[config.mk]
export PLATFORM = ihp-sg13g2
export DESIGN_NAME = coin_accumulator
export DESIGN_NICKNAME = d
export VERILOG_FILES = /design/src/rtl/vending_pkg.sv /design/src/rtl/inactivity_timer.sv /design/src/rtl/coin_accumulator.sv
export SDC_FILE = /design/constraint.sdc
export NUM_CORES = 1
export LEC_CHECK = 0
export BUFFER_PORTS_ARGS = -buffer_cell sg13g2_buf_4
export CAP_MARGIN = 20
export CORE_ASPECT_RATIO = 0.75
export CORE_UTILIZATION = 65
export CTS_BUF_LIST = sg13g2_buf_4
export DETAILED_ROUTE_END_ITERATION = 8
export GPL_ROUTABILITY_DRIVEN = 0
export GPL_TIMING_DRIVEN = 0
export PLACE_DENSITY = 0.86
export SETUP_SLACK_MARGIN = 0.02
export SYNTH_ARGS = -nofsm -noshare
export SYNTH_HDL_FRONTEND = slang
export SYNTH_SLANG_ARGS = --single-unit
[constraint.sdc]
create_clock -name clk -period 4.3 [get_ports clk]
set_clock_uncertainty 0.15 [all_clocks]
set_input_delay 0.645 -clock clk [delete_from_list [all_inputs] [get_ports clk]]
set_output_delay 0.645 -clock clk [all_outputs]
set_load 0.1 [all_outputs]
[src/rtl/vending_pkg.sv]
// ---------------------------------------------------------------------------
// vending_pkg
// Definitions shared between the coin accumulator and the vend stage:
//  - state_t       : transaction state (IDLE / COLLECT / LOCKED / REFUND)
//  - CREDIT_W      : width of the credit bus handed to the vend stage
//  - DEFAULT_DENOM*: default coin values indexed by coin_type
//  - DEFAULT_MAX_CREDIT / DEFAULT_TIMEOUT_CYCLES : default limits
// No ports (package).
// ---------------------------------------------------------------------------
package vending_pkg;

   localparam int CREDIT_W               = 8;
   localparam int DEFAULT_DENOM0         = 5;
   localparam int DEFAULT_DENOM1         = 10;
   localparam int DEFAULT_DENOM2         = 20;
   localparam int DEFAULT_DENOM3         = 50;
   localparam int DEFAULT_MAX_CREDIT     = 200;
   localparam int DEFAULT_TIMEOUT_CYCLES = 1000;
   localparam int COIN_COUNT_W           = 4;

   typedef enum logic [1:0] {
      ST_IDLE    = 2'b00,
      ST_COLLECT = 2'b01,
      ST_LOCKED  = 2'b10,
      ST_REFUND  = 2'b11
   } state_t;

endpackage

[src/rtl/inactivity_timer.sv]
// ---------------------------------------------------------------------------
// inactivity_timer
// Counts enabled cycles since the last restart. expire is high during the
// enabled cycle in which the count has reached TIMEOUT_CYCLES-1, so the
// owner can change state on the following edge. The count holds while
// enable is low, which is how the accumulator freezes it during a lock.
// Ports:
//  clk     in  1  rising-edge clock
//  reset   in  1  synchronous, active-high
//  enable  in  1  count this cycle
//  restart in  1  return the count to zero (wins over enable)
//  expire  out 1  enabled cycle at terminal count
// ---------------------------------------------------------------------------
module inactivity_timer #(
   parameter int TIMEOUT_CYCLES = 1000
) (
   input  logic clk,
   input  logic reset,
   input  logic enable,
   input  logic restart,
   output logic expire
);

   localparam int CNT_W = (TIMEOUT_CYCLES > 2) ? $clog2(TIMEOUT_CYCLES) : 1;
   localparam logic [CNT_W-1:0] TERMINAL = CNT_W'(TIMEOUT_CYCLES - 1);

   logic [CNT_W-1:0] count;
   logic             at_terminal;

   assign at_terminal = (count == TERMINAL);
   assign expire      = enable && at_terminal;

   // The count stops at the terminal value; the owner leaves the counting
   // state on expiry and only a restart brings the count back to zero.
   always_ff @(posedge clk) begin
      if (reset || restart) begin
         count <= '0;
      end else if (enable && !at_terminal) begin
         count <= count + CNT_W'(1);
      end
   end

endmodule

[src/rtl/coin_accumulator.sv]
// ---------------------------------------------------------------------------
// coin_accumulator
// Turns coin-acceptor pulses into the running credit used by the vend stage.
// Coins that would push the credit above MAX_CREDIT, or that arrive while
// the vend stage is busy, clearing, or a refund is pending, are returned.
// After TIMEOUT_CYCLES idle cycles with credit present a refund is requested.
// Ports:
//  clk          in  1  rising-edge clock
//  reset        in  1  synchronous, active-high
//  coin_valid   in  1  coin presented this cycle
//  coin_type    in  2  denomination index
//  lock         in  1  vend stage busy (level)
//  clear        in  1  transaction finished, zero the credit
//  insert_cash  out 8  accumulated credit
//  credit_valid out 1  state is COLLECT
//  coin_reject  out 1  presented coin returned (one-cycle pulse)
//  coin_count   out 4  coins accepted this transaction, saturating
//  refund_req   out 1  state is REFUND
// ---------------------------------------------------------------------------
module coin_accumulator
   import vending_pkg::*;
#(
   parameter int DENOM0         = DEFAULT_DENOM0,
   parameter int DENOM1         = DEFAULT_DENOM1,
   parameter int DENOM2         = DEFAULT_DENOM2,
   parameter int DENOM3         = DEFAULT_DENOM3,
   parameter int MAX_CREDIT     = DEFAULT_MAX_CREDIT,
   parameter int TIMEOUT_CYCLES = DEFAULT_TIMEOUT_CYCLES
) (
   input  logic                    clk,
   input  logic                    reset,
   input  logic                    coin_valid,
   input  logic [1:0]              coin_type,
   input  logic                    lock,
   input  logic                    clear,
   output logic [CREDIT_W-1:0]     insert_cash,
   output logic                    credit_valid,
   output logic                    coin_reject,
   output logic [COIN_COUNT_W-1:0] coin_count,
   output logic                    refund_req
);

   localparam logic [CREDIT_W:0]       MAX_SUM   = (CREDIT_W+1)'(MAX_CREDIT);
   localparam logic [COIN_COUNT_W-1:0] COUNT_SAT = '1;

   state_t              state;
   logic [CREDIT_W-1:0] denom;
   logic [CREDIT_W:0]   sum;
   logic                accepting;
   logic                coin_accept;
   logic                timer_enable;
   logic                timer_restart;
   logic                timer_expire;

   // Denomination lookup and the 9-bit sum so an overflow past 255 can
   // never wrap into an apparently legal credit.
   always_comb begin
      denom = '0;
      case (coin_type)
         2'b00:   denom = CREDIT_W'(DENOM0);
         2'b01:   denom = CREDIT_W'(DENOM1);
         2'b10:   denom = CREDIT_W'(DENOM2);
         default: denom = CREDIT_W'(DENOM3);
      endcase
      sum = {1'b0, insert_cash} + {1'b0, denom};
   end

   // A coin is taken only when nothing of higher priority is happening and
   // the result stays within the ceiling; every other presented coin is
   // rejected. The timer runs only on quiet COLLECT cycles.
   always_comb begin
      accepting     = (state == ST_IDLE) || (state == ST_COLLECT);
      coin_accept   = coin_valid && accepting && !lock && !clear && (sum <= MAX_SUM);
      timer_enable  = (state == ST_COLLECT) && !lock && !clear && !coin_accept;
      timer_restart = clear || coin_accept;
   end

   inactivity_timer #(
      .TIMEOUT_CYCLES(TIMEOUT_CYCLES)
   ) u_timer (
      .clk    (clk),
      .reset  (reset),
      .enable (timer_enable),
      .restart(timer_restart),
      .expire (timer_expire)
   );

   // Transaction FSM with registered outputs. credit_valid and refund_req
   // are written alongside the state so they always match it.
   always_ff @(posedge clk) begin
      if (reset) begin
         state        <= ST_IDLE;
         insert_cash  <= '0;
         coin_count   <= '0;
         credit_valid <= 1'b0;
         coin_reject  <= 1'b0;
         refund_req   <= 1'b0;
      end else begin
         coin_reject <= coin_valid && !coin_accept;
         if (clear) begin
            state        <= ST_IDLE;
            insert_cash  <= '0;
            coin_count   <= '0;
            credit_valid <= 1'b0;
            refund_req   <= 1'b0;
         end else begin
            case (state)
               ST_IDLE, ST_COLLECT: begin
                  if (lock) begin
                     state        <= ST_LOCKED;
                     credit_valid <= 1'b0;
                  end else if (coin_accept) begin
                     state        <= ST_COLLECT;
                     insert_cash  <= sum[CREDIT_W-1:0];
                     credit_valid <= 1'b1;
                     if (coin_count != COUNT_SAT) begin
                        coin_count <= coin_count + COIN_COUNT_W'(1);
                     end
                  end else if (timer_expire) begin
                     state        <= ST_REFUND;
                     credit_valid <= 1'b0;
                     refund_req   <= 1'b1;
                  end
               end
               ST_LOCKED: begin
                  if (!lock) begin
                     if (insert_cash != '0) begin
                        state        <= ST_COLLECT;
                        credit_valid <= 1'b1;
                     end else begin
                        state <= ST_IDLE;
                     end
                  end
               end
               default: begin
                  state <= ST_REFUND;
               end
            endcase
         end
      end
   end

endmodule
After elaboration in Yosys (flattened, before gate mapping)
Cells that the tools add are included.
- register bits after elaboration: 27
- input bits: 7
- output and inout port bits: 15
- word-level logic and storage cells: 63
- add/subtract/negate cells: 3
- magnitude comparators: 1
- equal/unequal tests: 9
- mux-type cells: 13
- bitwise logic cells: 2
- reduce and logical (&&, ||, !) cells: 28
- operator list (operator ; count):
    $pmux 6 s3 ; 1
    $reduce_and 4->1 ; 3
    $add 10x1->10 const B ; 1
    $eq 10x10->1 const B ; 1
    $logic_and 1x1->1 ; 10
    $add 8x8->9 ; 1
    $le 9x8->1 const B ; 1
    $mux 2 ; 4
    $ne 4x4->1 const B ; 2
    $reduce_bool 8->1 ; 1
    $mux 1 ; 6
    $add 4x1->4 const B ; 1
    $eq 2x1->1 const B ; 2
    $eq 2x2->1 const B ; 2
    $logic_not 1->1 ; 4
    $logic_not 2->1 ; 2
    $ne 2x2->1 const B ; 2
    $pmux 2 s2 ; 1
    $reduce_or 2->1 ; 2
    $logic_or 1x1->1 ; 3
    $reduce_and 3->1 ; 1
    $not 1->1 ; 2
    $pmux 1 s2 ; 1
    $reduce_and 2->1 ; 1
    $reduce_bool 2->1 ; 1

Logic depth before layout (Yosys ltp)
Gate-level depths: netlist of the first run.
- depth in word-level cells: 13
- gate-level depth with buffers: 11
- mapped depth without buffers: 7

Hierarchy
Synthesis of the first run repeated with hierarchy kept, for this count alone.
- cell total of the unflattened synthesis: 248
- area, all modules: 3541.4 um2
- by module, submodules not included (module ; instances ; cells an instance ; area an instance (um2) ; seq. area each (um2)):
    coin_accumulator ; 1 ; 192 ; 2597.9 ; 832.8
    inactivity_timer ; 1 ; 56 ; 943.5 ; 489.9

Worst setup path after synthesis of the first run
No wires, ideal clock.
- kind: in2reg
- from: input coin_type[1]
- to: register insert_cash[5]
- setup time: 0.122 ns
- data arrival time: 1.770 ns
- required time: 4.028 ns
- slack: 2.258 ns
- stages: 10
- path buffers: 3
- cells stage by stage: buf_2 > nand3b_1 > o21ai_1 > a221oi_1 > xor2_1 > nand4_1 > buf_4 > buf_8 > a21oi_1 > mux2_1
- cells in the longest elaborated chain, start to end: 6
- elaborated cells between the ends (all ways): 8
- classes of those cells: add/sub (1); order compare (1); eq/ne (2); mux (1); reduce/logical (3)
- ends and longest elaborated chain (element ; line ; text):
    start: declaration ; coin_accumulator.sv:33 ; input logic [1:0] coin_type,
    $eq 2x2->1 (tied with other cells) ; coin_accumulator.sv:59 ; case (coin_type)
    $pmux 6 s3 * ; coin_accumulator.sv:59 ;
    $add 8x8->9 * ; coin_accumulator.sv:65 ; sum = {1'b0, insert_cash} + {1'b0, denom};
    $le 9x8->1 ; coin_accumulator.sv:73 ; coin_accept = coin_valid && accepting && !lock && !clear && (sum <= MAX_SUM);
    $logic_and 1x1->1 ; coin_accumulator.sv:73 ;
    $reduce_and 3->1 (no source line) ; - ;
    end signal: assignment ; coin_accumulator.sv:114 ; insert_cash <= sum[CREDIT_W-1:0];
    end: declaration ; coin_accumulator.sv:36 ; output logic [CREDIT_W-1:0] insert_cash,
Every way passes the cells marked *; elsewhere a longest branch is shown, timed or not.
A chain may end at the register's enable or synchronous reset.

Final worst setup path of the first run
- from: input coin_type[1]
- to: register insert_cash[4]
The elaborated chain is that of the path after synthesis.

==> results of run 1 <==
area by class of cell:
| type | instances | share of cell area |
|---|---|---|
| sequential | 27 | 0.328 |
| timing repair buffer | 35 | 0.101 |
| clock buffer | 5 | 0.0180 |
| buffer | 15 | 0.0490 |
| clock inverter | 1 | 0.00135 |
| tie | 27 | 0.0486 |
| multi-input combinational | 173 | 0.433 |
| inverter | 16 | 0.0216 |
cells in the final DEF (no fill, tap or decap), types with 3 or more instances in the layout:
cell       n
dfrbpq_1  27
buf_8      4
nand3_1    7
nor2b_1    3
o21ai_1   14
buf_1     18
buf_4     28
nand4_1    5
a221oi_1   8
tiehi     27
and3_1     4
buf_2      5
a21oi_1   18
nand2_1   14
nor2_1    25
and2_1    14
nor4_1     3
mux2_1     9
nor3_1    17
or2_1      5
xor2_1     4
nand2b_1   7
inv_1     17
xnor2_1    8
sequential cells by signal, summed over array words and instances (netlist names):
signal,count
u_timer.count,10
coin_count,4
credit_valid,1
insert_cash,8
refund_req,1
state,2
coin_reject,1
per-layer routing:
| layer | routed length (um) | track usage |
|---|---|---|
| Metal5 | 0 | 0 |
| Metal4 | 199 | 0 |
| Metal3 | 2900 | 0.130 |
| Metal2 | 3050 | 0.189 |
path summary, 6_finish.rpt:
check	start	to	slack, ns	cells past startpoint
worst min register to register	refund_req	refund_req	0.15	2
worst min-delay path	refund_req	refund_req	0.15	2
worst max-delay path	coin_type[1]	insert_cash[4]	1.88	13
worst max register to register	insert_cash[3]	insert_cash[4]	1.92	13
stage by stage:
step	utilization	setup slack [ns]	hold WS, ns
6_report	0.808	1.88	0.149
3_5_place_dp	0.793	1.71	0.144
4_1_cts	0.808	1.92	0.158
3_3_place_gp	0.772	2.02	0.137
2_1_floorplan	-	2.26	0.151
5_1_grt	0.808	1.79	0.178
Yosys cell counts:
library cell	n
buf_8	4
tiehi	1
a21o_1	2
nand2b_1	7
a221oi_1	8
buf_4	2
nor4_1	3
a21oi_1	18
xnor2_1	8
nor2b_1	3
nor2_1	25
mux2_1	9
or2_1	5
or4_1	2
dfrbpq_1	27
nand4_1	5
inv_1	16
xor2_1	4
a22oi_1	2
o21ai_1	14
nor3_1	17
buf_2	5
nand3_1	7
nand2_1	14
and3_1	4
buf_1	4
nand3b_1	2
and2_1	14
worst max-delay path, cell delays in order:
cell	delay, ns
buf_4	0.08
buf_2	0.09
buf_1	0.18
nand3b_1	0.12
o21ai_1	0.06
a221oi_1	0.20
xor2_1	0.17
nand4_1	0.13
buf_4	0.13
buf_8	0.08
buf_1	0.15
a21oi_1	0.13
mux2_1	0.17
cell families after synthesis:
kind of cell,after synthesis,share of synthesized area
mux,9,0.0486
compound gates,44,0.135
simple gates,108,0.284
buf+inv,31,0.0847
other cells,1,0.00216
flops,27,0.393
xor+xnor,12,0.0518
power breakdown:
group	internal [uW]	total, uW	switching [uW]
Sequential	341	342	1.44
Clock	43.8	97.2	53.4
Combinational	16.5	45.5	28.9
Total	401	485	83.7
==> qor.txt, run 1 <==
CTS buffer count = 5
Placed Area = 3960 um^2
Setup CP Type = in -> reg
ANT cells = 0
Relative slew slack = 0.889
Overall Global Routing Usage = 0.0777
Period Utilization, post-route = 0.563
Chip width = 118 um
Worst Setup Start Kind = input pin
Layout Nets = 307
1st-iter DRT viols = 146
Worst vdd ir = 1.14 mV
Maximum capacitance violations = 0
# DRC = 0
CTS H-tree depth = 2
Post-DR wirelength/cell = 20.6 um
RSZ-0062 raised after global routing = false
Io pins = 22
Fin crit period = 2.42 ns
Multi-input logic area = 1750 um^2
Tap cells = 0
Dominant cell type by area after synthesis = dfrbpq_1
# fillers = 223
Largest net degree at the start of global routing = 9
Starting density of the core = 0.673
Core box area = 4990 um^2
Reg clk slew, reported paths = 0.05 ns
Vias in the first global route = 1,772
Max-fanout violation count = 0
CTS resizes = 0
Power per cell area = 120 nW/um^2
Gr ovfl total = 0
Worst Setup End Kind = flop
Synth top area cells = dfrbpq_1 (39%), nor2_1 (5.4%), a21oi_1 (4.9%)
Leakage = 0.0831 uW
Clock Path Buffers = 2
Worst min-delay path class = reg -> reg
Die Ht = 97.3 um
WP data arrival = 2.36 ns
FMAX = 0.413 GHz
DR vias = 1,717
Post-synthesis register bit count = 27
Design area = 4040 um^2
PnR Total Power = 485 uW
Status = finished clean
Synth warnings = 1
Routed Wire Length = 6150 um
PortBufs = 21
Slew @ Worst Pin = 0.277 ns
Antenna viol nets, final = 0
Mean Syn Cell Area = 14.5 um^2
Register area share after synthesis = 0.393
Skew-Pair Late Insertion Delay = 0.20 ns
Area delta synth->final = 20.0%
Post-synth top area share = 0.393
Cells after DPL = 293
Die area = 11,500 um^2
Post-DP HPWL = 5000 um
Rows = 16
# clock sinks = 27
Final setup TNS = 0 ns
Synth unique cells = 28
Layout cell share with drive strength beyond 1 = 0.124
Slew Limit Fails = 0
First-pass GRT wire length = 10,200 um
Crit path required time = 4.23 ns
Final setup fails = 0
CP Max Fanout = 8
Post-Layout Cell Count = 299
First-pass DRT Iterations = 4
CTS root buf = buf_4
Cell count after synthesis = 232
Postcts setup bufs = 0
Sequential Area = 1320 um^2
CTS Hold Bufs = 0
CTS tree = built
Initial antenna violation count = 0
Vias/cell = 5.74
Area of the mapped netlist = 3360 um^2
Final hold violations = 0
No activity file was read; power rests on OpenSTA's default activity.
==> inputs of run 2 (changes only) <==
--- a/config.mk
+++ b/config.mk
@@ -8,12 +8,12 @@
 export BUFFER_PORTS_ARGS = -buffer_cell sg13g2_buf_4
 export CAP_MARGIN = 20
 export CORE_ASPECT_RATIO = 0.75
-export CORE_UTILIZATION = 65
+export CORE_UTILIZATION = 55
 export CTS_BUF_LIST = sg13g2_buf_4
 export DETAILED_ROUTE_END_ITERATION = 8
 export GPL_ROUTABILITY_DRIVEN = 0
 export GPL_TIMING_DRIVEN = 0
-export PLACE_DENSITY = 0.86
+export PLACE_DENSITY = 0.77
 export SETUP_SLACK_MARGIN = 0.02
 export SYNTH_ARGS = -nofsm -noshare
 export SYNTH_HDL_FRONTEND = slang
==> constraint.sdc (replaced) <==
create_clock -name clk -period 2.16 [get_ports clk]
set_clock_uncertainty 0.15 [all_clocks]
set_input_delay 0.324 -clock clk [delete_from_list [all_inputs] [get_ports clk]]
set_output_delay 0.324 -clock clk [all_outputs]
set_load 0.1 [all_outputs]
==> qor.txt, run 2 (synthesis results as in run 1) <==
Status = finished clean
Die area = 12,900 um^2
PnR Total Power = 967 uW
Largest net degree at the start of global routing = 9
Hold path depth = 2
CTS tree = built
Worst setup margin = 0.170 ns
CTS buffer count = 5
Worst min-delay path class = in -> reg
First-pass DRT Iterations = 4
Vias/cell = 5.82
Worst Setup End Kind = flop
First-pass GRT wire length = 10,600 um
Relative slew slack = 0.891
Worst hold slack = 0.129 ns
Routed Wire Length = 6280 um
Final setup fails = 0
Io pins = 22
ANT cells = 0
# fillers = 298
Final hold violations = 0
Commonest non-fill, non-tap cell in the layout = buf_4
DR vias = 1,764
PortBufs = 21
Crit path required time = 2.09 ns
Clock Path Buffers = 2
Area delta synth->final = 22.3%
Most frequent cells in the layout = buf_4 (29), tiehi (27), dfrbpq_1 (26)
R2R Path End = insert_cash[3]
Slew Limit Fails = 0
Chip width = 125 um
Max reg flops = 10
Multi-input logic area = 1750 um^2
Starting density of the core = 0.583
Core box area = 5770 um^2
1st-iter DRT viols = 105
WP data arrival = 1.92 ns
Die Ht = 103 um
Slew @ Worst Pin = 0.272 ns
Top Registers = u_timer.count (10), insert_cash (8), coin_count (4)
Period Utilization, post-route = 0.921
Max-fanout violation count = 0
FMAX = 0.502 GHz
Post-DP HPWL = 5010 um
Post-Layout Cell Count = 303
Pre-CTS worst setup slack = -0.171 ns
# DRC = 0
CTS H-tree depth = 2
Worst R2R Path Depth = 12
Leakage = 0.122 uW
Final setup TNS = 0 ns
# clock sinks = 27
Post-DR wirelength/cell = 20.7 um
CP Max Fanout = 8
Reg2reg start = insert_cash[3]
Hold path start = reset
Sequential Area = 1320 um^2
Power per cell area = 235 nW/um^2
Maximum capacitance violations = 0
Cells after DPL = 293
Vias in the first global route = 1,858
CTS Hold Bufs = 0
Worst vdd ir = 2.46 mV
Largest Register = u_timer.count
Antenna viol nets, final = 0
Layout cell share with drive strength beyond 1 = 0.139
Setup CP Type = reg -> reg
Worst reg2reg setup slack = 0.17 ns
Hold Crit Endpoint = coin_reject
RSZ-0062 raised after global routing = false
Overall Global Routing Usage = 0.0717
Skew-Pair Late Insertion Delay = 0.19 ns
Worst Setup Start Kind = flop
Tap cells = 0
Gr ovfl total = 0
Fin crit period = 1.99 ns
Layout Nets = 311
Rows = 17
CTS root buf = buf_4
Reg clk slew, reported paths = 0.05 ns
Initial antenna violation count = 0
[run 2: how the worst max path moves through the flow]
stage	cells past startpoint	end	startpoint	slack, ns
finish	12	insert_cash[3]	insert_cash[3]	0.17
CTS	13	insert_cash[5]	insert_cash[3]	0.03
detailed placement	13	insert_cash[5]	insert_cash[3]	-0.17
global route	11	insert_cash[3]	insert_cash[2]	0.02
global placement	10	insert_cash[3]	coin_type[1]	0.19
floorplan	10	insert_cash[5]	insert_cash[3]	0.16
[run 2: layer usage]
layer / part of all wire / wire, um / GRT usage / up-vias
Metal1: - / - / - / 936
Metal2: 0.47 / 2970 / 0.162 / 787
Metal3: 0.50 / 3130 / 0.129 / 41
Metal4: 0.028 / 178 / 0 / 0
Metal5: 0 / 0 / 0 / -
[run 2: power breakdown]
group | switching [uW] | internal, uW
Clock | 106 | 87.1
Combinational | 57.2 | 34.5
Sequential | 3.03 | 679
Total | 166 | 801
[run 2: final cells by class]
type / instances / area share
tie cells: 27 / 0.0477
inverters: 16 / 0.0212
flip-flops and latches: 27 / 0.322
clock buffers: 5 / 0.0177
clock inverters: 1 / 0.00132
repair buffers: 39 / 0.116
plain buffers: 15 / 0.0481
multi-input cells: 173 / 0.426
[run 2: worst max-delay path, cell delays in order (launching register included)]
cell	delay [ns]
dfrbpq_2	0.20
buf_8	0.07
buf_8	0.07
buf_8	0.07
buf_8	0.07
nand3_1	0.10
a221oi_1	0.24
xor2_1	0.18
nand4_1	0.13
buf_4	0.12
buf_1	0.07
a221oi_1	0.20
mux2_1	0.21
[run 2: what timing repair did]
| action | in CTS | in global routing |
|---|---|---|
| setup endpoints to repair | 17 | 17 |
| setup buffers | 1 | 3 |
| endpoints found under the hold margin | 0 | 0 |
| resized for setup | 4 | 6 |
| pin swaps | 2 | 5 |
| gates cloned | 0 | 0 |
[run 2: stage by stage]
step,area (um^2),util
6_report,4110,0.713
3_5_place_dp,3960,0.686
4_1_cts,4050,0.702
5_1_grt,4110,0.713
2_1_floorplan,3550,-
3_3_place_gp,3860,0.668
==> inputs of run 3 (changes only) <==
--- a/config.mk
+++ b/config.mk
@@ -8,12 +8,12 @@
 export BUFFER_PORTS_ARGS = -buffer_cell sg13g2_buf_4
 export CAP_MARGIN = 20
 export CORE_ASPECT_RATIO = 0.75
-export CORE_UTILIZATION = 55
+export CORE_UTILIZATION = 40
 export CTS_BUF_LIST = sg13g2_buf_4
 export DETAILED_ROUTE_END_ITERATION = 8
 export GPL_ROUTABILITY_DRIVEN = 0
 export GPL_TIMING_DRIVEN = 0
-export PLACE_DENSITY = 0.77
+export PLACE_DENSITY = 0.58
 export SETUP_SLACK_MARGIN = 0.02
 export SYNTH_ARGS = -nofsm -noshare
 export SYNTH_HDL_FRONTEND = slang
==> qor.txt, run 3 (synthesis results as in run 1) <==
Worst min-delay path class = in -> reg
CTS Hold Bufs = 0
Design area = 4250 um^2
Area delta synth->final = 26.6%
CP Buf/Inv Count = 8
Vias in the first global route = 1,939
Io pins = 22
Setup CP Type = reg -> reg
Fin crit period = 2.08 ns
Reg clk slew, reported paths = 0.05 ns
Starting density of the core = 0.421
Period Utilization, post-route = 0.964
Vias/cell = 5.60
Rows = 20
Largest Register = u_timer.count
Max reg flops = 10
Skew-Pair Late Insertion Delay = 0.20 ns
Max-fanout violation count = 0
Tap cells = 0
Delay-heaviest family, CP = buffers and inverters
Overall Global Routing Usage = 0.0628
Final setup TNS = 0 ns
Commonest non-fill, non-tap cell in the layout = buf_1
Antenna viol nets, final = 0
Final hold violations = 0
Slew @ Worst Pin = 0.251 ns
Top Registers = u_timer.count (10), insert_cash (8), coin_count (4)
R2R Path End = insert_cash[3]
Worst Setup End Kind = flop
Die area = 16,100 um^2
PortBufs = 21
Largest net degree at the start of global routing = 9
Multi-input logic area = 1770 um^2
Chip width = 141 um
Worst path depth = 14
CP Cell Sequence = buf_8, buf_8, buf_8, buf_8, nand3_1, a221oi_1, buf_1, xor2_1, buf_1, nand4_1, buf_4, buf_1, a221oi_1, mux2_1
CTS tree = built
CTS H-tree depth = 2
Crit path to = insert_cash[3]
Placed Area = 3960 um^2
ANT cells = 0
Pre-CTS worst setup slack = -0.142 ns
CTS buffer count = 5
Final setup fails = 0
Slew Limit Fails = 0
Power per cell area = 231 nW/um^2
Maximum capacitance violations = 0
# clock sinks = 27
Reg2reg start = insert_cash[3]
Core box area = 7980 um^2
Worst setup margin = 0.0774 ns
Routed Wire Length = 6830 um
Gr ovfl total = 0
Die Ht = 114 um
Leakage = 0.254 uW
WP data arrival = 2.01 ns
# DRC = 0
Clock Path Buffers = 2
Critical path's most frequent cell = buf_8
CP max stage delay = 0.20 ns
CP Max Fanout = 8
Worst vdd ir = 1.81 mV
# fillers = 468
Status = finished clean
Relative slew slack = 0.900
CTS root buf = buf_4
Initial antenna violation count = 0
Worst Setup Start Kind = flop
1st-iter DRT viols = 70
RSZ-0062 raised after global routing = true
Worst hold slack = 0.118 ns
Worst R2R Path Depth = 14
Layout cell share with drive strength beyond 1 = 0.150
First-pass DRT Iterations = 4
Hold path depth = 2
Layout Nets = 327
DR vias = 1,785
Sequential Area = 1320 um^2
CP Launch Point = insert_cash[3]
FMAX = 0.480 GHz
Post-DR wirelength/cell = 21.4 um
Worst reg2reg setup slack = 0.08 ns
Slowest cell on crit path = dfrbpq_2
First-pass GRT wire length = 11,300 um
Crit path required time = 2.09 ns
Most frequent cells in the layout = buf_1 (32), buf_4 (30), tiehi (27)
Post-DP HPWL = 5150 um
==> run 3: changes by cell type in the layout (fill, tap and decap cells not counted), sizes merged <==
cell,change
buf,+16
==> run 3: repair_timing <==
item                                    4_1_cts  5_1_grt
endpoints found under the hold margin         0        0
pin swaps                                     2        5
endpoints found under the setup margin       17       15
gates resized for setup                       5       10
cloned                                        0        0
setup buffers                                20        5
==> run 3: worst min-delay path by stage <==
stage | startpoint | to | slack (ns)
5_1_grt | reset | coin_reject | 0.09
3_5_place_dp | refund_req | refund_req | 0.14
2_1_floorplan | u_timer.count[9] | u_timer.count[9] | 0.15
3_3_place_gp | refund_req | refund_req | 0.14
4_1_cts | reset | coin_reject | 0.11
6_report | reset | coin_reject | 0.12
==> run 3: final cells by class <==
class / count / area share
inverter: 16 / 0.0205
sequential: 27 / 0.311
timing repair buffer: 55 / 0.142
clock inverter: 1 / 0.00128
tie: 27 / 0.0461
multi-input combinational: 173 / 0.416
buffer: 15 / 0.0465
clock buffer: 5 / 0.0171
==> run 3: power by group <==
part,switching [uW],internal (uW)
sequential,3.01,679
clock,111,87.3
combinational,62.0,40.3
==> run 3: routing by layer <==
metal   GRT usage  vias to the layer above  wire length [um]
Metal5          0                        -                 0
Metal4          0                        0                80
Metal3      0.114                       25              3520
Metal2      0.140                      795              3230
Metal1          -                      965                 -
==> run 3: through the flow <==
step | utilization | power (uW) | instances
floorplan | - | 751 | 258
global placement | 0.483 | 777 | 279
finish | 0.533 | 982 | 319
CTS | 0.525 | 987 | 319
detailed placement | 0.496 | 781 | 293
global route | 0.533 | 1020 | 319
